`src/rtl/key_speed_ctrl_if.sv`:
```
// Key/speed control bus: raw pushbuttons in, speed code, display enable and press strobes out.
// The controller takes the slave modport; the driver of the keys takes the master modport.
interface key_speed_ctrl_if;
   logic [2:0] KEY;
   logic [3:0] divide;
   logic       enable;
   logic [2:0] key_pulse;

   modport master (output KEY, input divide, input enable, input key_pulse);
   modport slave  (input KEY, output divide, output enable, output key_pulse);
endinterface

```
`src/rtl/key_speed_ctrl.sv`:
```
// Pushbutton speed controller: synchronize, debounce, strobe on press, saturating divide and enable toggle.
// Optional auto-repeat on keys 0/1 is built only when KEY_SPEED_AUTOREPEAT_EN is defined.
module key_speed_ctrl #(
   parameter int         DEBOUNCE_CYCLES = 500000,
   parameter logic [3:0] DIVIDE_INIT     = 4'd8,
   parameter int         REPEAT_CYCLES   = 12500000
) (
   input logic              clkIn,
   input logic              rst,
   key_speed_ctrl_if.slave  bus
);

   localparam int DCW = $clog2(DEBOUNCE_CYCLES);
   localparam logic [DCW-1:0] DEB_LAST = DCW'(DEBOUNCE_CYCLES - 1);

   if (DEBOUNCE_CYCLES < 2 || DEBOUNCE_CYCLES > (1 << 20)) begin : g_bad_debounce
      $error("key_speed_ctrl: DEBOUNCE_CYCLES out of range");
   end
   if (REPEAT_CYCLES < 2) begin : g_bad_repeat
      $error("key_speed_ctrl: REPEAT_CYCLES must be at least 2");
   end

   logic [2:0]     r_sync1;
   logic [2:0]     r_sync2;
   logic [2:0]     r_deb;
   logic [2:0]     r_deb_d;
   logic [2:0]     r_pulse;
   logic [DCW-1:0] r_cnt [3];
   logic [3:0]     r_divide;
   logic           r_enable;
   logic [2:0]     w_rep_pulse;

   // Synchronizer stores pressed-polarity so its reset value means "nothing pressed".
   always_ff @(posedge clkIn) begin
      if (rst) begin
         r_sync1  <= '0;
         r_sync2  <= '0;
         r_deb    <= '0;
         r_deb_d  <= '0;
         r_pulse  <= '0;
         r_divide <= DIVIDE_INIT;
         r_enable <= 1'b1;
         for (int i = 0; i < 3; i++) r_cnt[i] <= '0;
      end else begin
         r_sync1 <= ~bus.KEY;
         r_sync2 <= r_sync1;
         for (int i = 0; i < 3; i++) begin
            if (r_sync2[i] == r_deb[i]) begin
               r_cnt[i] <= '0;
            end else if (r_cnt[i] == DEB_LAST) begin
               r_cnt[i] <= '0;
               r_deb[i] <= ~r_deb[i];
            end else begin
               r_cnt[i] <= r_cnt[i] + 1'b1;
            end
         end
         r_deb_d <= r_deb;
         r_pulse <= (r_deb & ~r_deb_d) | w_rep_pulse;

         // Opposing strobes in the same cycle cancel out.
         case (r_pulse[1:0])
            2'b01:   if (r_divide != 4'hF) r_divide <= r_divide + 4'd1;
            2'b10:   if (r_divide != 4'h0) r_divide <= r_divide - 4'd1;
            default: r_divide <= r_divide;
         endcase
         if (r_pulse[2]) r_enable <= ~r_enable;
      end
   end

`ifdef KEY_SPEED_AUTOREPEAT_EN
   localparam int RCW = $clog2(REPEAT_CYCLES);
   localparam logic [RCW-1:0] REP_LAST = RCW'(REPEAT_CYCLES - 1);

   logic [RCW-1:0] r_rep_cnt [2];
   logic [1:0]     w_held;
   logic [1:0]     w_rep_hit;

   // Counting starts the cycle after the press strobe so repeats land every REPEAT_CYCLES after it.
   always_comb begin
      w_held      = r_deb[1:0] & r_deb_d[1:0];
      w_rep_hit   = '0;
      for (int i = 0; i < 2; i++) w_rep_hit[i] = w_held[i] && (r_rep_cnt[i] == REP_LAST);
      w_rep_pulse = {1'b0, w_rep_hit};
   end

   always_ff @(posedge clkIn) begin
      if (rst) begin
         for (int i = 0; i < 2; i++) r_rep_cnt[i] <= '0;
      end else begin
         for (int i = 0; i < 2; i++) begin
            if (!w_held[i] || w_rep_hit[i]) r_rep_cnt[i] <= '0;
            else                            r_rep_cnt[i] <= r_rep_cnt[i] + 1'b1;
         end
      end
   end
`else
   always_comb w_rep_pulse = '0;
`endif

   assign bus.divide    = r_divide;
   assign bus.enable    = r_enable;
   assign bus.key_pulse = r_pulse;

endmodule

```
`src/flat_wrapper.sv`:
```
// flat-port wrapper written by rule: the top's interface ports become plain ports
module key_speed_ctrl_flat 
#(
   parameter int         DEBOUNCE_CYCLES = 500000,
   parameter logic [3:0] DIVIDE_INIT     = 4'd8,
   parameter int         REPEAT_CYCLES   = 12500000
)
  (clkIn, rst, bus_KEY, bus_divide, bus_enable, bus_key_pulse);
  key_speed_ctrl_if bus_i ();
  input logic clkIn;
  input logic rst;
  input wire logic [$bits(bus_i.KEY)-1:0] bus_KEY;
  output wire logic [$bits(bus_i.divide)-1:0] bus_divide;
  output wire logic [$bits(bus_i.enable)-1:0] bus_enable;
  output wire logic [$bits(bus_i.key_pulse)-1:0] bus_key_pulse;
  assign bus_i.KEY = bus_KEY;
  assign bus_divide = bus_i.divide;
  assign bus_enable = bus_i.enable;
  assign bus_key_pulse = bus_i.key_pulse;
  key_speed_ctrl #(.DEBOUNCE_CYCLES(DEBOUNCE_CYCLES), .DIVIDE_INIT(DIVIDE_INIT), .REPEAT_CYCLES(REPEAT_CYCLES)) u_core (.clkIn(clkIn), .rst(rst), .bus(bus_i));
endmodule
```
`config.mk`:
```
export PLATFORM = ihp-sg13g2
export DESIGN_NAME = key_speed_ctrl_flat
export DESIGN_NICKNAME = d
export VERILOG_FILES = /design/src/rtl/key_speed_ctrl_if.sv /design/src/rtl/key_speed_ctrl.sv /design/src/flat_wrapper.sv
export SDC_FILE = /design/constraint.sdc
export NUM_CORES = 1
export LEC_CHECK = 0
export ABC_AREA = 1
export BUFFER_PORTS_ARGS = -buffer_cell sg13g2_buf_2
export CAP_MARGIN = 25
export CORE_MARGIN = 20
export CORE_UTILIZATION = 40
export DETAILED_ROUTE_END_ITERATION = 10
export GPL_ROUTABILITY_DRIVEN = 0
export HOLD_SLACK_MARGIN = 0.02
export PLACE_DENSITY = 0.66
export SLEW_MARGIN = 15
export SYNTH_ARGS = -nofsm -noshare
export SYNTH_HDL_FRONTEND = slang
export SYNTH_SLANG_ARGS = --single-unit
```
`constraint.sdc`:
```
create_clock -name clkIn -period 2.8 [get_ports clkIn]
set_input_delay 0.28 -clock clkIn [delete_from_list [all_inputs] [get_ports clkIn]]
set_output_delay 0.28 -clock clkIn [all_outputs]
set_load 0.05 [all_outputs]
```
== Yosys cells after proc, flatten, opt, wreduce, memory -nomap -nowiden ==
Memory sizes are Yosys's and may differ from the RTL's.
Index checks and enable logic that the tools add are counted.

* Register bits after elaboration: 20
* Output and inout port bits: 8
* Bits in writable memories: 57
* Word-level logic and storage cells: 98
* Memories kept: 1
* Bits in latches: 0
* Bits of input ports: 5
* ROM bits: 0

{| class="wikitable"
|+ Memory list
! memory !! words !! width !! read ports !! clocked after Yosys merged registers in !! wr ports !! line !! source
|-
| u_core.r_cnt || 3 || 19 || 3 || 0 || 3 || key_speed_ctrl.sv:28 || <nowiki>logic [DCW-1:0] r_cnt [3];</nowiki>
|}

* Bitwise logic cells: 19
* Mux-type cells: 47
* Multipliers: 0
* Equal/unequal tests: 11
* Divide/modulo/power cells: 0
* $add $sub $neg: 5
* Reduce and logical (&&, ||, !) cells: 6
* Shifts and indexed selects: 0
* $lt $le $gt $ge: 0

{| class="wikitable"
|+ Operators with widths
! operator !! number
|-
| 19-bit two-way mux || 9
|-
| 19-bit by 1-bit adder with 19-bit output, second input constant || 3
|-
| 19-bit equality test, second input constant || 3
|-
| 1-bit two-way mux || 35
|-
| 1-bit bitwise OR || 9
|-
| 4-bit two-way mux || 2
|-
| 4-bit case mux with 2 select lines || 1
|-
| 1-bit NOT || 7
|-
| 3-bit NOT || 2
|-
| 2-bit AND reduction || 3
|-
| 4-bit by 1-bit adder with 4-bit output, second input constant || 1
|-
| 2-bit by 1-bit != test with 1-bit output, second input constant || 2
|-
| 4-bit != test, second input constant || 1
|-
| 4-bit nonzero test || 1
|-
| 4-bit by 1-bit subtractor with 4-bit output, second input constant || 1
|-
| 3-bit AND || 1
|-
| 1-bit equality test || 3
|-
| 3-bit AND reduction || 1
|-
| 2-bit by 1-bit equality test with 1-bit output, second input constant || 1
|-
| 2-bit equality test, second input constant || 1
|-
| 2-bit nonzero test || 1
|}

== Longest topological paths before layout ==
Gate-level depths: netlist (run 1).
An unclocked memory read counts as a cell.

* Depth in word-level cells: 8
* Mapped depth: 11

== Least setup slack after synthesis (run 1) ==
No wires, ideal clock.

* Path type: reg2reg
* From: mem u_core.r_cnt[2][0] (netlist name)
* To: mem u_core.r_cnt[2][18] (netlist name)
* Library setup time: 0.119 ns
* Arrival time: 1.346 ns
* Buffers on the path: 0
* Slack: 1.335 ns
* Cell stages (with the launch flop): 10
* Required time: 2.681 ns
* Period minus slack after synthesis: 1.465 ns
* Cells stage by stage: dfrbpq_1 -> nand3_1 -> nor3_2 -> nand4_1 -> nor3_2 -> nand4_1 -> nor3_2 -> nand3_1 -> nand2b_2 -> nor2b_2

{| class="wikitable"
|+ RTL lines
! item !! line
|-
| from (decl) || key_speed_ctrl.sv:28
|}

==> impl_metrics.yaml, run 1 <==
detailed_routing:
  wl_metal3_mm: 3.457
  drc_errors: 0
  dr.pass1.iters: 4
  drt_wl_total_mm: 8.329
  dr_wl_metal4_um: 36
  final_antenna_net_count: 0
  drt-metal2-wl_mm: 4.834
  routed-via-count: 2593
  wl_per_cell_um: 16.40
  first_iter_violations: 102
  vias_per_cell: 5.104
clocking:
  cts_setup_buffers: 0
  cts_tree: "done"
  cts.sinks: 77
  numCtsBuffers: 17
  holdBufCountCts: 0
  root_buffer: "buf_4"
  cts.clk_slew.worst_paths_ps: 30
  clkLatencyLatePin_ps: 330
  clock_path_buffers: 2
  htreeDepth: 4
  cts_resized: 0
die:
  num_tap_cells: 0
  core_area_um2: 15210
  fp-row-count: 32
  die_w_um: 166.1
  dieArea_um2: 27600
  ios: 13
  die_h_um: 166.1
  floorplan.initialDensity: 0.4183
worst_setup_path:
  worst_path_most_repeated_cell: "nor3_2"
  crit_arrival_ps: 1950
  r2r-start: "u_core.r_cnt[2][1]$_SDFF_PN0_"
  endpoint_kind: "flip-flop"
  worstPathRequired_ps: 3010
  timing.rr.end: "u_core.r_cnt[2][18]$_SDFF_PN0_"
  crit_fanout: 6
  path_buf_inv: 0
  critPathKind: "flip-flop to flip-flop"
  crit_chain: "nand3_1, nor3_2, nand4_1, nor3_2, nand4_1, nor3_2, nand3_1, nand2b_2, nor2b_2"
  reg2regPathDepth: 9
  startpoint_type: "flip-flop"
  crit_path_max_incr_delay_ps: 220
  slowest_stage: "nor3_2"
  regToRegSetupSlack_ps: 1060
  cpLargestDelayFamily: "simple AND/OR/NAND/NOR gates"
timing:
  drv_fanout: 1
  finalClockSkew_ps: 2.056
  tns_ps: 0
  slew_viol_final: 0
  finalHoldViolations: 0
  setup_viol: 0
  period_minus_slack_ps: 1735
  fmax_mhz: 576.2
  max_slew.worst_pin.slew_ps: 282.2
  rsz0062_at_grt: "no"
  fin_crit_sh: 0.6198
  relSlewSlack: 0.8875
grt:
  track_usage: 0.04345
  grt_pass1_wl_mm: 14.04
  overflow: 0
  grt_pass1_vias: 2596
  antenna_found_initial: 0
  grt_max_degree: 17
power:
  p_per_area_nw_per_um2: 298.9
  p_total_mw: 2.228
  ir_worst_vdd_v: 0.004777
  p_leak_nw: 512.2
finish:
  final_core_util: 0.4900
  drive_gt1_frac: 0.08858
  nets: 512
  syn_to_final_growth_pct: 17.14
  diodes: 0
placed_design:
  io_buffers: 12
  hpwlAfterDp_mm: 6.413
synth:
  syn_inst: 397
  syn_avg_cell_area_um2: 16.03
  synth_common_cells: "81 x nor2_1, 77 x dfrbpq_1, 63 x inv_1"
  synth_flop_cell: "dfrbpq_1"
  synth_comb_area_leader: "simple AND/OR/NAND/NOR gates"
  synth.top_cell.area_share: 0.5928
  synthMuxAreaShare: 0
  yosysMostFrequentCell: "nor2_1"
  synth-compound-area-share: 0.02994
  yosysSeqAreaShare: 0.5928
  syn-cell-area_um2: 6363
  synth_area_leaders: "dfrbpq_1 59%, nor2_1 9.2%, nor3_1 7.7%"
  synthSimpleGateAreaFrac: 0.3131
  synthXorXnorAreaFrac: 0.002281
  ys.warnings.count: 1
  yosys.area.top_type: "dfrbpq_1"
  synth-seq-cells: 77
  yosysUniqueCellTypes: 23
outcome:
  outcome: "finished with violations"
  violations: "fanout limit"
worst_hold_path:
  min_from: "bus_KEY[0]"
  min_path_type: "input port to flip-flop"
  hold_depth: 2
  hold_end: "u_core.r_sync1[0]$_SDFF_PP0_"
flow_run:
  cap_violations: 0
## power breakdown
| group | switching, mW | internal (mW) |
|---|---|---|
| registers | 0.00179 | 1.49 |
| clock network | 0.278 | 0.433 |
| logic | 0.0209 | 0.00498 |
| total | 0.301 | 1.93 |
## cell type report
cell class | count | area [um^2]
clock buffer | 17 | 391.9
sequential | 77 | 3772
tie | 77 | 558.8
fill | 887 | 7758
inverter | 64 | 350.2
timing repair buffer | 20 | 166.9
multi-input combinational | 250 | 2197
clock inverter | 3 | 16.33
## registers in the layout (all words and copies together) (netlist names)
| name | flops |
|---|---|
| u_core.r_deb_d | 3 |
| u_core.bus.key_pulse | 3 |
| u_core.r_deb | 3 |
| u_core.bus.divide | 4 |
| u_core.r_cnt | 57 |
| u_core.r_sync2 | 3 |
| u_core.bus.enable | 1 |
| u_core.r_sync1 | 3 |
## worst max path at each step
| stage | start | endpoint | slack, ps | depth (start not counted) |
|---|---|---|---|---|
| finish | u_core.r_cnt[2][1]$_SDFF_PN0_ | u_core.r_cnt[2][18]$_SDFF_PN0_ | 1060 | 9 |
| global route | u_core.r_cnt[2][1]$_SDFF_PN0_ | u_core.r_cnt[2][18]$_SDFF_PN0_ | 880 | 9 |
| CTS | u_core.r_cnt[2][1]$_SDFF_PN0_ | u_core.r_cnt[2][18]$_SDFF_PN0_ | 1060 | 9 |
| detailed placement | u_core.r_cnt[2][1]$_SDFF_PN0_ | u_core.r_cnt[2][18]$_SDFF_PN0_ | 1080 | 9 |
| global placement | u_core.r_cnt[2][0]$_SDFF_PN0_ | u_core.r_cnt[2][18]$_SDFF_PN0_ | 1140 | 9 |
| floorplan | u_core.r_cnt[2][0]$_SDFF_PN0_ | u_core.r_cnt[2][18]$_SDFF_PN0_ | 1340 | 9 |
## layout by cell type, fill, tap and decap left out, drive strengths merged
master  instances
nand3           9
dfrbpq         77
nor2b          11
xnor2           1
nand3b          2
nand2          36
nand4          12
inv            67
or4             1
nand2b          3
a21oi          10
nor3           63
o21ai          11
nor2           81
and2            3
tiehi          77
nor4            7
buf            37
## stage by stage
stage	hold WS, ps	area [um^2]	setup slack [ps]	cells
after CTS	58.96	7454	1057	508
after detailed placement	232.5	7045	1078	488
after global placement	229.6	7045	1141	488
after global routing	39.87	7454	876.3	508
after floorplan	222.0	6915	1335	473
final	68.66	7454	1065	508
## metal layers
metal   track usage  part of all wire
Metal2       0.1117              0.58
Metal3      0.06730              0.42
Metal4            0            0.0043
Metal5            0                 0
## cells by family (layout without fill, tap and decap cells)
logic type | count (synthesis) | in the layout
simple gates | 228 | 228
compound gates | 21 | 21
flops | 77 | 77
xor+xnor | 1 | 1
buf+inv | 69 | 104
other cells | 1 | 77
Power figures use the tool's default switching activity.
==> inputs of run 2 (changes only) <==
==> constraint.sdc (replaced) <==
create_clock -name clkIn -period 1.8 [get_ports clkIn]
set_input_delay 0.18 -clock clkIn [delete_from_list [all_inputs] [get_ports clkIn]]
set_output_delay 0.18 -clock clkIn [all_outputs]
set_load 0.05 [all_outputs]
==> run 2 against run 1 <==
Against the previous run:
- the run still ends with fanout limit unresolved
- fmax hardly changed
- total power is 55% higher
- clock skew is 3.6 ps higher
- critical path type unchanged
==> impl_metrics.yaml, run 2 (same netlist as run 1, synthesis figures left out) <==
timing:
  setup_viol: 0
  max_slew.worst_pin.slew_ps: 289.2
  slew_viol_final: 0
  fin_crit_sh: 0.9640
  tns_ps: 0
  timing.hold.ws_ps: 132.7
  setup_ws_ps: 64.75
  relSlewSlack: 0.8847
  fmax_mhz: 576.3
  finalClockSkew_ps: 5.696
  period_minus_slack_ps: 1735
  drv_fanout: 1
  finalHoldViolations: 0
finish:
  largest_reg_flops: 57
  fillCellCount: 877
  syn_to_final_growth_pct: 19.10
  regMostFlops: "u_core.r_cnt"
  layout.cells.non_filler: 521
  layout_commonest_cell: "nor2_1"
  nets: 525
  mostFrequentLayoutCells: "81 x nor2_1, 77 x dfrbpq_1, 77 x tiehi"
  diodes: 0
  fin_area_um2: 7579
  drive_gt1_frac: 0.09021
  final_core_util: 0.4982
grt:
  track_usage: 0.04324
  grt_pass1_vias: 2672
  grt_max_degree: 17
  overflow: 0
  grt_pass1_wl_mm: 14.13
  antenna_found_initial: 0
detailed_routing:
  vias_per_cell: 5.123
  final_antenna_net_count: 0
  dr.pass1.iters: 4
  drt_wl_total_mm: 8.349
  routed-via-count: 2669
  wl_per_cell_um: 16.02
  drc_errors: 0
  first_iter_violations: 103
clocking:
  cts.sinks: 77
  root_buffer: "buf_4"
  clkLatencyLatePin_ps: 330
  clock_path_buffers: 2
  htreeDepth: 4
  cts_tree: "done"
  numCtsBuffers: 17
  cts.clk_slew.worst_paths_ps: 30
die:
  floorplan.initialDensity: 0.4183
  ios: 13
  dieArea_um2: 27600
  fp-row-count: 32
  die_w_um: 166.1
  num_tap_cells: 0
  die_h_um: 166.1
  core_area_um2: 15210
power:
  p_per_area_nw_per_um2: 456.8
  p_comb_frac: 0.013
  switching_share: 0.1331
  p_leak_nw: 506.8
  switchingPower_uw: 460.8
  ir_worst_vdd_v: 0.005348
  p_total_mw: 3.462
  p_int_mw: 3.001
  power_frac_seq: 0.670
  p_clk_frac: 0.318
worst_hold_path:
  min_path_type: "input port to flip-flop"
  min_from: "rst"
  hold_depth: 3
worst_setup_path:
  cp-endpoint: "u_core.r_cnt[2][16]$_SDFF_PN0_"
  regToRegSetupSlack_ps: 60
  startpoint_type: "flip-flop"
  endpoint_kind: "flip-flop"
  crit_fanout: 4
  r2r-start: "u_core.r_cnt[2][0]$_SDFF_PN0_"
  crit_arrival_ps: 1930
  timing.rr.end: "u_core.r_cnt[2][16]$_SDFF_PN0_"
  reg2regPathDepth: 10
  worstPathRequired_ps: 1990
  critPathKind: "flip-flop to flip-flop"
  cp-startpoint: "u_core.r_cnt[2][0]$_SDFF_PN0_"
placed_design:
  io_buffers: 12
  hpwlAfterDp_mm: 6.181
  placed_area_um2: 7060
  post-place-ws_ps: 101.3
  dp_cells: 490
flow_run:
  cap_violations: 0
outcome:
  outcome: "finished with violations"
  violations: "fanout limit"
## run 2: cell types whose count changed in the layout (fill, tap and decap cells not counted)
cell | previous run | this run
dlygate4sd3_1 | 0 | 3
buf_2 | 12 | 14
buf_1 | 8 | 16
## run 2: area by class of cell
cell class	count	area [um^2]	area share
multi-input combinational	250	2197	0.2899
clock buffer	17	391.9	0.05171
clock inverter	3	16.33	0.002155
sequential	77	3772	0.4977
tie	77	558.8	0.07374
timing repair buffer	33	292.1	0.03854
inverter	64	350.2	0.04621
## run 2: what timing repair did
| item | in CTS | in global routing |
|---|---|---|
| resized for setup | 0 | 0 |
| hold buffers | 3 | 0 |
| endpoints found under the setup margin | 0 | 8 |
| setup buffers | 0 | 8 |
| endpoints found under the hold margin | 3 | 0 |
## run 2: power groups by stage
stage | sequential [mW] | combinational (mW) | clock [mW]
after detailed placement | 2.34 | 0.0380 | 0
after floorplan | 2.34 | 0.0293 | 0
after CTS | 2.32 | 0.0420 | 1.13
after global routing | 2.32 | 0.0527 | 1.20
final | 2.32 | 0.0439 | 1.10
after global placement | 2.34 | 0.0376 | 0
## run 2: layer usage
layer,GRT usage,vias to the layer above,wire [um]
Metal1,-,1516,-
Metal2,0.1119,1132,4671
Metal3,0.06644,21,3590
Metal4,0,0,87
Metal5,0,-,0
## run 2: how the worst min path moves through the flow
stage                                                    end  slack, ps
final                           u_core.r_sync1[1]$_SDFF_PP0_        130
after global routing            u_core.r_sync1[1]$_SDFF_PP0_        150
after CTS                       u_core.r_sync1[1]$_SDFF_PP0_        130
after detailed placement  u_core.bus.key_pulse[0]$_SDFF_PP0_        230
after global placement    u_core.bus.key_pulse[0]$_SDFF_PP0_        230
after floorplan           u_core.bus.key_pulse[2]$_SDFF_PP0_        220
## run 2: worst max-delay path, stage by stage, from the launching register on
cell	delay (ps)
dfrbpq_1	210
nand3_1	140
nor3_2	150
nand4_1	210
nor3_2	160
nand4_1	210
nor3_2	170
buf_1	120
and2_1	110
nor2_1	40
nor3_1	90
==> inputs of run 3 (changes only) <==
--- a/config.mk
+++ b/config.mk
@@ -13,7 +13,7 @@
 export DETAILED_ROUTE_END_ITERATION = 10
 export GPL_ROUTABILITY_DRIVEN = 0
 export HOLD_SLACK_MARGIN = 0.02
-export PLACE_DENSITY = 0.66
+export PLACE_DENSITY = 0.62
 export SLEW_MARGIN = 15
 export SYNTH_ARGS = -nofsm -noshare
 export SYNTH_HDL_FRONTEND = slang
==> constraint.sdc (replaced) <==
create_clock -name clkIn -period 1.93 [get_ports clkIn]
set_input_delay 0.193 -clock clkIn [delete_from_list [all_inputs] [get_ports clkIn]]
set_output_delay 0.193 -clock clkIn [all_outputs]
set_load 0.05 [all_outputs]
==> run 3 against run 2 <==
Against the previous run:
- the run still ends with fanout limit unresolved
- sequential cell count is the same
- largest cell class unchanged
- wire length shrank 0.97%
- critical path type unchanged
- clock-buffer cell count is the same
- clock power shrank 6%
==> impl_metrics.yaml, run 3 (same netlist as run 1, synthesis figures left out) <==
finish:
  mostFrequentLayoutCells: "81 x nor2_1, 77 x dfrbpq_1, 77 x tiehi"
  nets: 519
  largest_reg_flops: 57
  layout_commonest_cell: "nor2_1"
  fillCellCount: 906
  multi_input_area_um2: 2197
  regMostFlops: "u_core.r_cnt"
  syn_to_final_growth_pct: 18.36
  area.sequential_um2: 3772
  drive_gt1_frac: 0.08738
  diodes: 0
clocking:
  numCtsBuffers: 17
  root_buffer: "buf_4"
  cts_tree: "done"
  clkLatencyLatePin_ps: 330
  cts.sinks: 77
  htreeDepth: 4
  clock_path_buffers: 2
  cts_resized: 0
  cts.clk_slew.worst_paths_ps: 30
timing:
  tns_ps: 0
  setup_viol: 0
  period_minus_slack_ps: 1750
  drv_fanout: 1
  relSlewSlack: 0.8732
  max_slew.worst_pin.slew_ps: 317.8
  slew_viol_final: 0
  fin_crit_sh: 0.9068
  fmax_mhz: 571.4
  finalHoldViolations: 0
  rsz0062_at_grt: "no"
  finalClockSkew_ps: 3.584
power:
  power_frac_seq: 0.668
  p_clk_frac: 0.319
  p_total_mw: 3.235
  ir_worst_vdd_v: 0.01333
  p_comb_frac: 0.013
  p_leak_nw: 502.4
  switching_share: 0.1350
  p_per_area_nw_per_um2: 429.6
  p_int_mw: 2.798
  switchingPower_uw: 436.6
grt:
  grt_pass1_wl_mm: 14.42
  antenna_found_initial: 0
  track_usage: 0.04419
  overflow: 0
  grt_max_degree: 17
  grt_pass1_vias: 2680
detailed_routing:
  routed-via-count: 2588
  drc_errors: 0
  final_antenna_net_count: 0
  vias_per_cell: 5.025
  dr.pass1.iters: 4
  drt_wl_total_mm: 8.268
  wl_per_cell_um: 16.05
  first_iter_violations: 93
die:
  dieArea_um2: 27600
  ios: 13
  die_h_um: 166.1
  die_w_um: 166.1
  floorplan.initialDensity: 0.4183
  fp-row-count: 32
  core_area_um2: 15210
  num_tap_cells: 0
outcome:
  violations: "fanout limit"
  outcome: "finished with violations"
placed_design:
  hpwlAfterDp_mm: 6.214
  io_buffers: 12
worst_setup_path:
  startpoint_type: "flip-flop"
  endpoint_kind: "flip-flop"
  critPathKind: "flip-flop to flip-flop"
  worstPathRequired_ps: 2140
  regToRegSetupSlack_ps: 180
  reg2regPathDepth: 9
  crit_arrival_ps: 1960
  timing.rr.end: "u_core.r_cnt[2][18]$_SDFF_PN0_"
  crit_fanout: 6
  r2r-start: "u_core.r_cnt[2][0]$_SDFF_PN0_"
flow_run:
  cap_violations: 0
worst_hold_path:
  hold_depth: 3
  min_path_type: "input port to flip-flop"
  hold_end: "u_core.r_sync2[1]$_SDFF_PP0_"
  min_from: "rst"
run 3: cell types whose count changed in the layout (fill, tap and decap cells not counted):
cell / change
buf_2: -2
buf_1: -4
run 3: layout make-up:
| type | count | area share |
|---|---|---|
| sequential | 77 | 0.5008 |
| clock buffer | 17 | 0.05204 |
| inverter | 64 | 0.04649 |
| timing repair buffer | 27 | 0.03252 |
| tie | 77 | 0.07420 |
| multi-input combinational | 250 | 0.2917 |
| clock inverter | 3 | 0.002168 |
run 3: worst max-delay path by stage:
stage,from,endpoint,depth (start not counted)
global route,u_core.r_cnt[1][0]$_SDFF_PN0_,u_core.r_cnt[1][17]$_SDFF_PN0_,10
detailed placement,u_core.r_cnt[2][0]$_SDFF_PN0_,u_core.r_cnt[2][18]$_SDFF_PN0_,9
finish,u_core.r_cnt[2][0]$_SDFF_PN0_,u_core.r_cnt[2][18]$_SDFF_PN0_,9
global placement,u_core.r_cnt[2][0]$_SDFF_PN0_,u_core.r_cnt[2][18]$_SDFF_PN0_,9
floorplan,u_core.r_cnt[2][0]$_SDFF_PN0_,u_core.r_cnt[2][18]$_SDFF_PN0_,9
CTS,u_core.r_cnt[2][0]$_SDFF_PN0_,u_core.r_cnt[2][18]$_SDFF_PN0_,9
run 3: power groups by stage:
stage / Clock (mW) / Sequential (mW) / Combinational (mW)
CTS: 1.07 / 2.16 / 0.0397
finish: 1.03 / 2.16 / 0.0409
detailed placement: 0 / 2.18 / 0.0358
floorplan: 0 / 2.18 / 0.0273
global route: 1.12 / 2.16 / 0.0485
global placement: 0 / 2.18 / 0.0355
run 3: metrics by stage:
step / cells / area [um^2] / hold slack (ps) / util / worst slack (ps)
2_1_floorplan: 473 / 6915 / 222.0 / - / 465.1
3_3_place_gp: 488 / 7045 / 228.4 / 0.4631 / 250.6
3_5_place_dp: 488 / 7045 / 229.4 / 0.4631 / 152.4
4_1_cts: 511 / 7503 / 161.6 / 0.4932 / 124.2
5_1_grt: 515 / 7532 / 171.8 / 0.4951 / 5.820
6_report: 515 / 7532 / 167.6 / 0.4951 / 179.8
run 3: worst max-delay path, cell delays in order, from the launching register on:
cell	delay, ps
dfrbpq_1	210
nand3_1	170
nor3_2	160
nand4_1	200
nor3_2	160
nand4_1	210
nor3_2	220
nand3_1	160
nand2b_2	50
nor2b_2	90
run 3: repair_timing:
item                                    in CTS  in global routing
setup buffers                                0                  4
hold endpoints to repair                     3                  0
endpoints found under the setup margin       0                  3
hold buffers                                 3                  0
run 3: metal layers:
layer	wire (um)	GRT usage
Metal2	4646	0.1086
Metal3	3576	0.07226
Metal4	44	0
Metal5	0	0
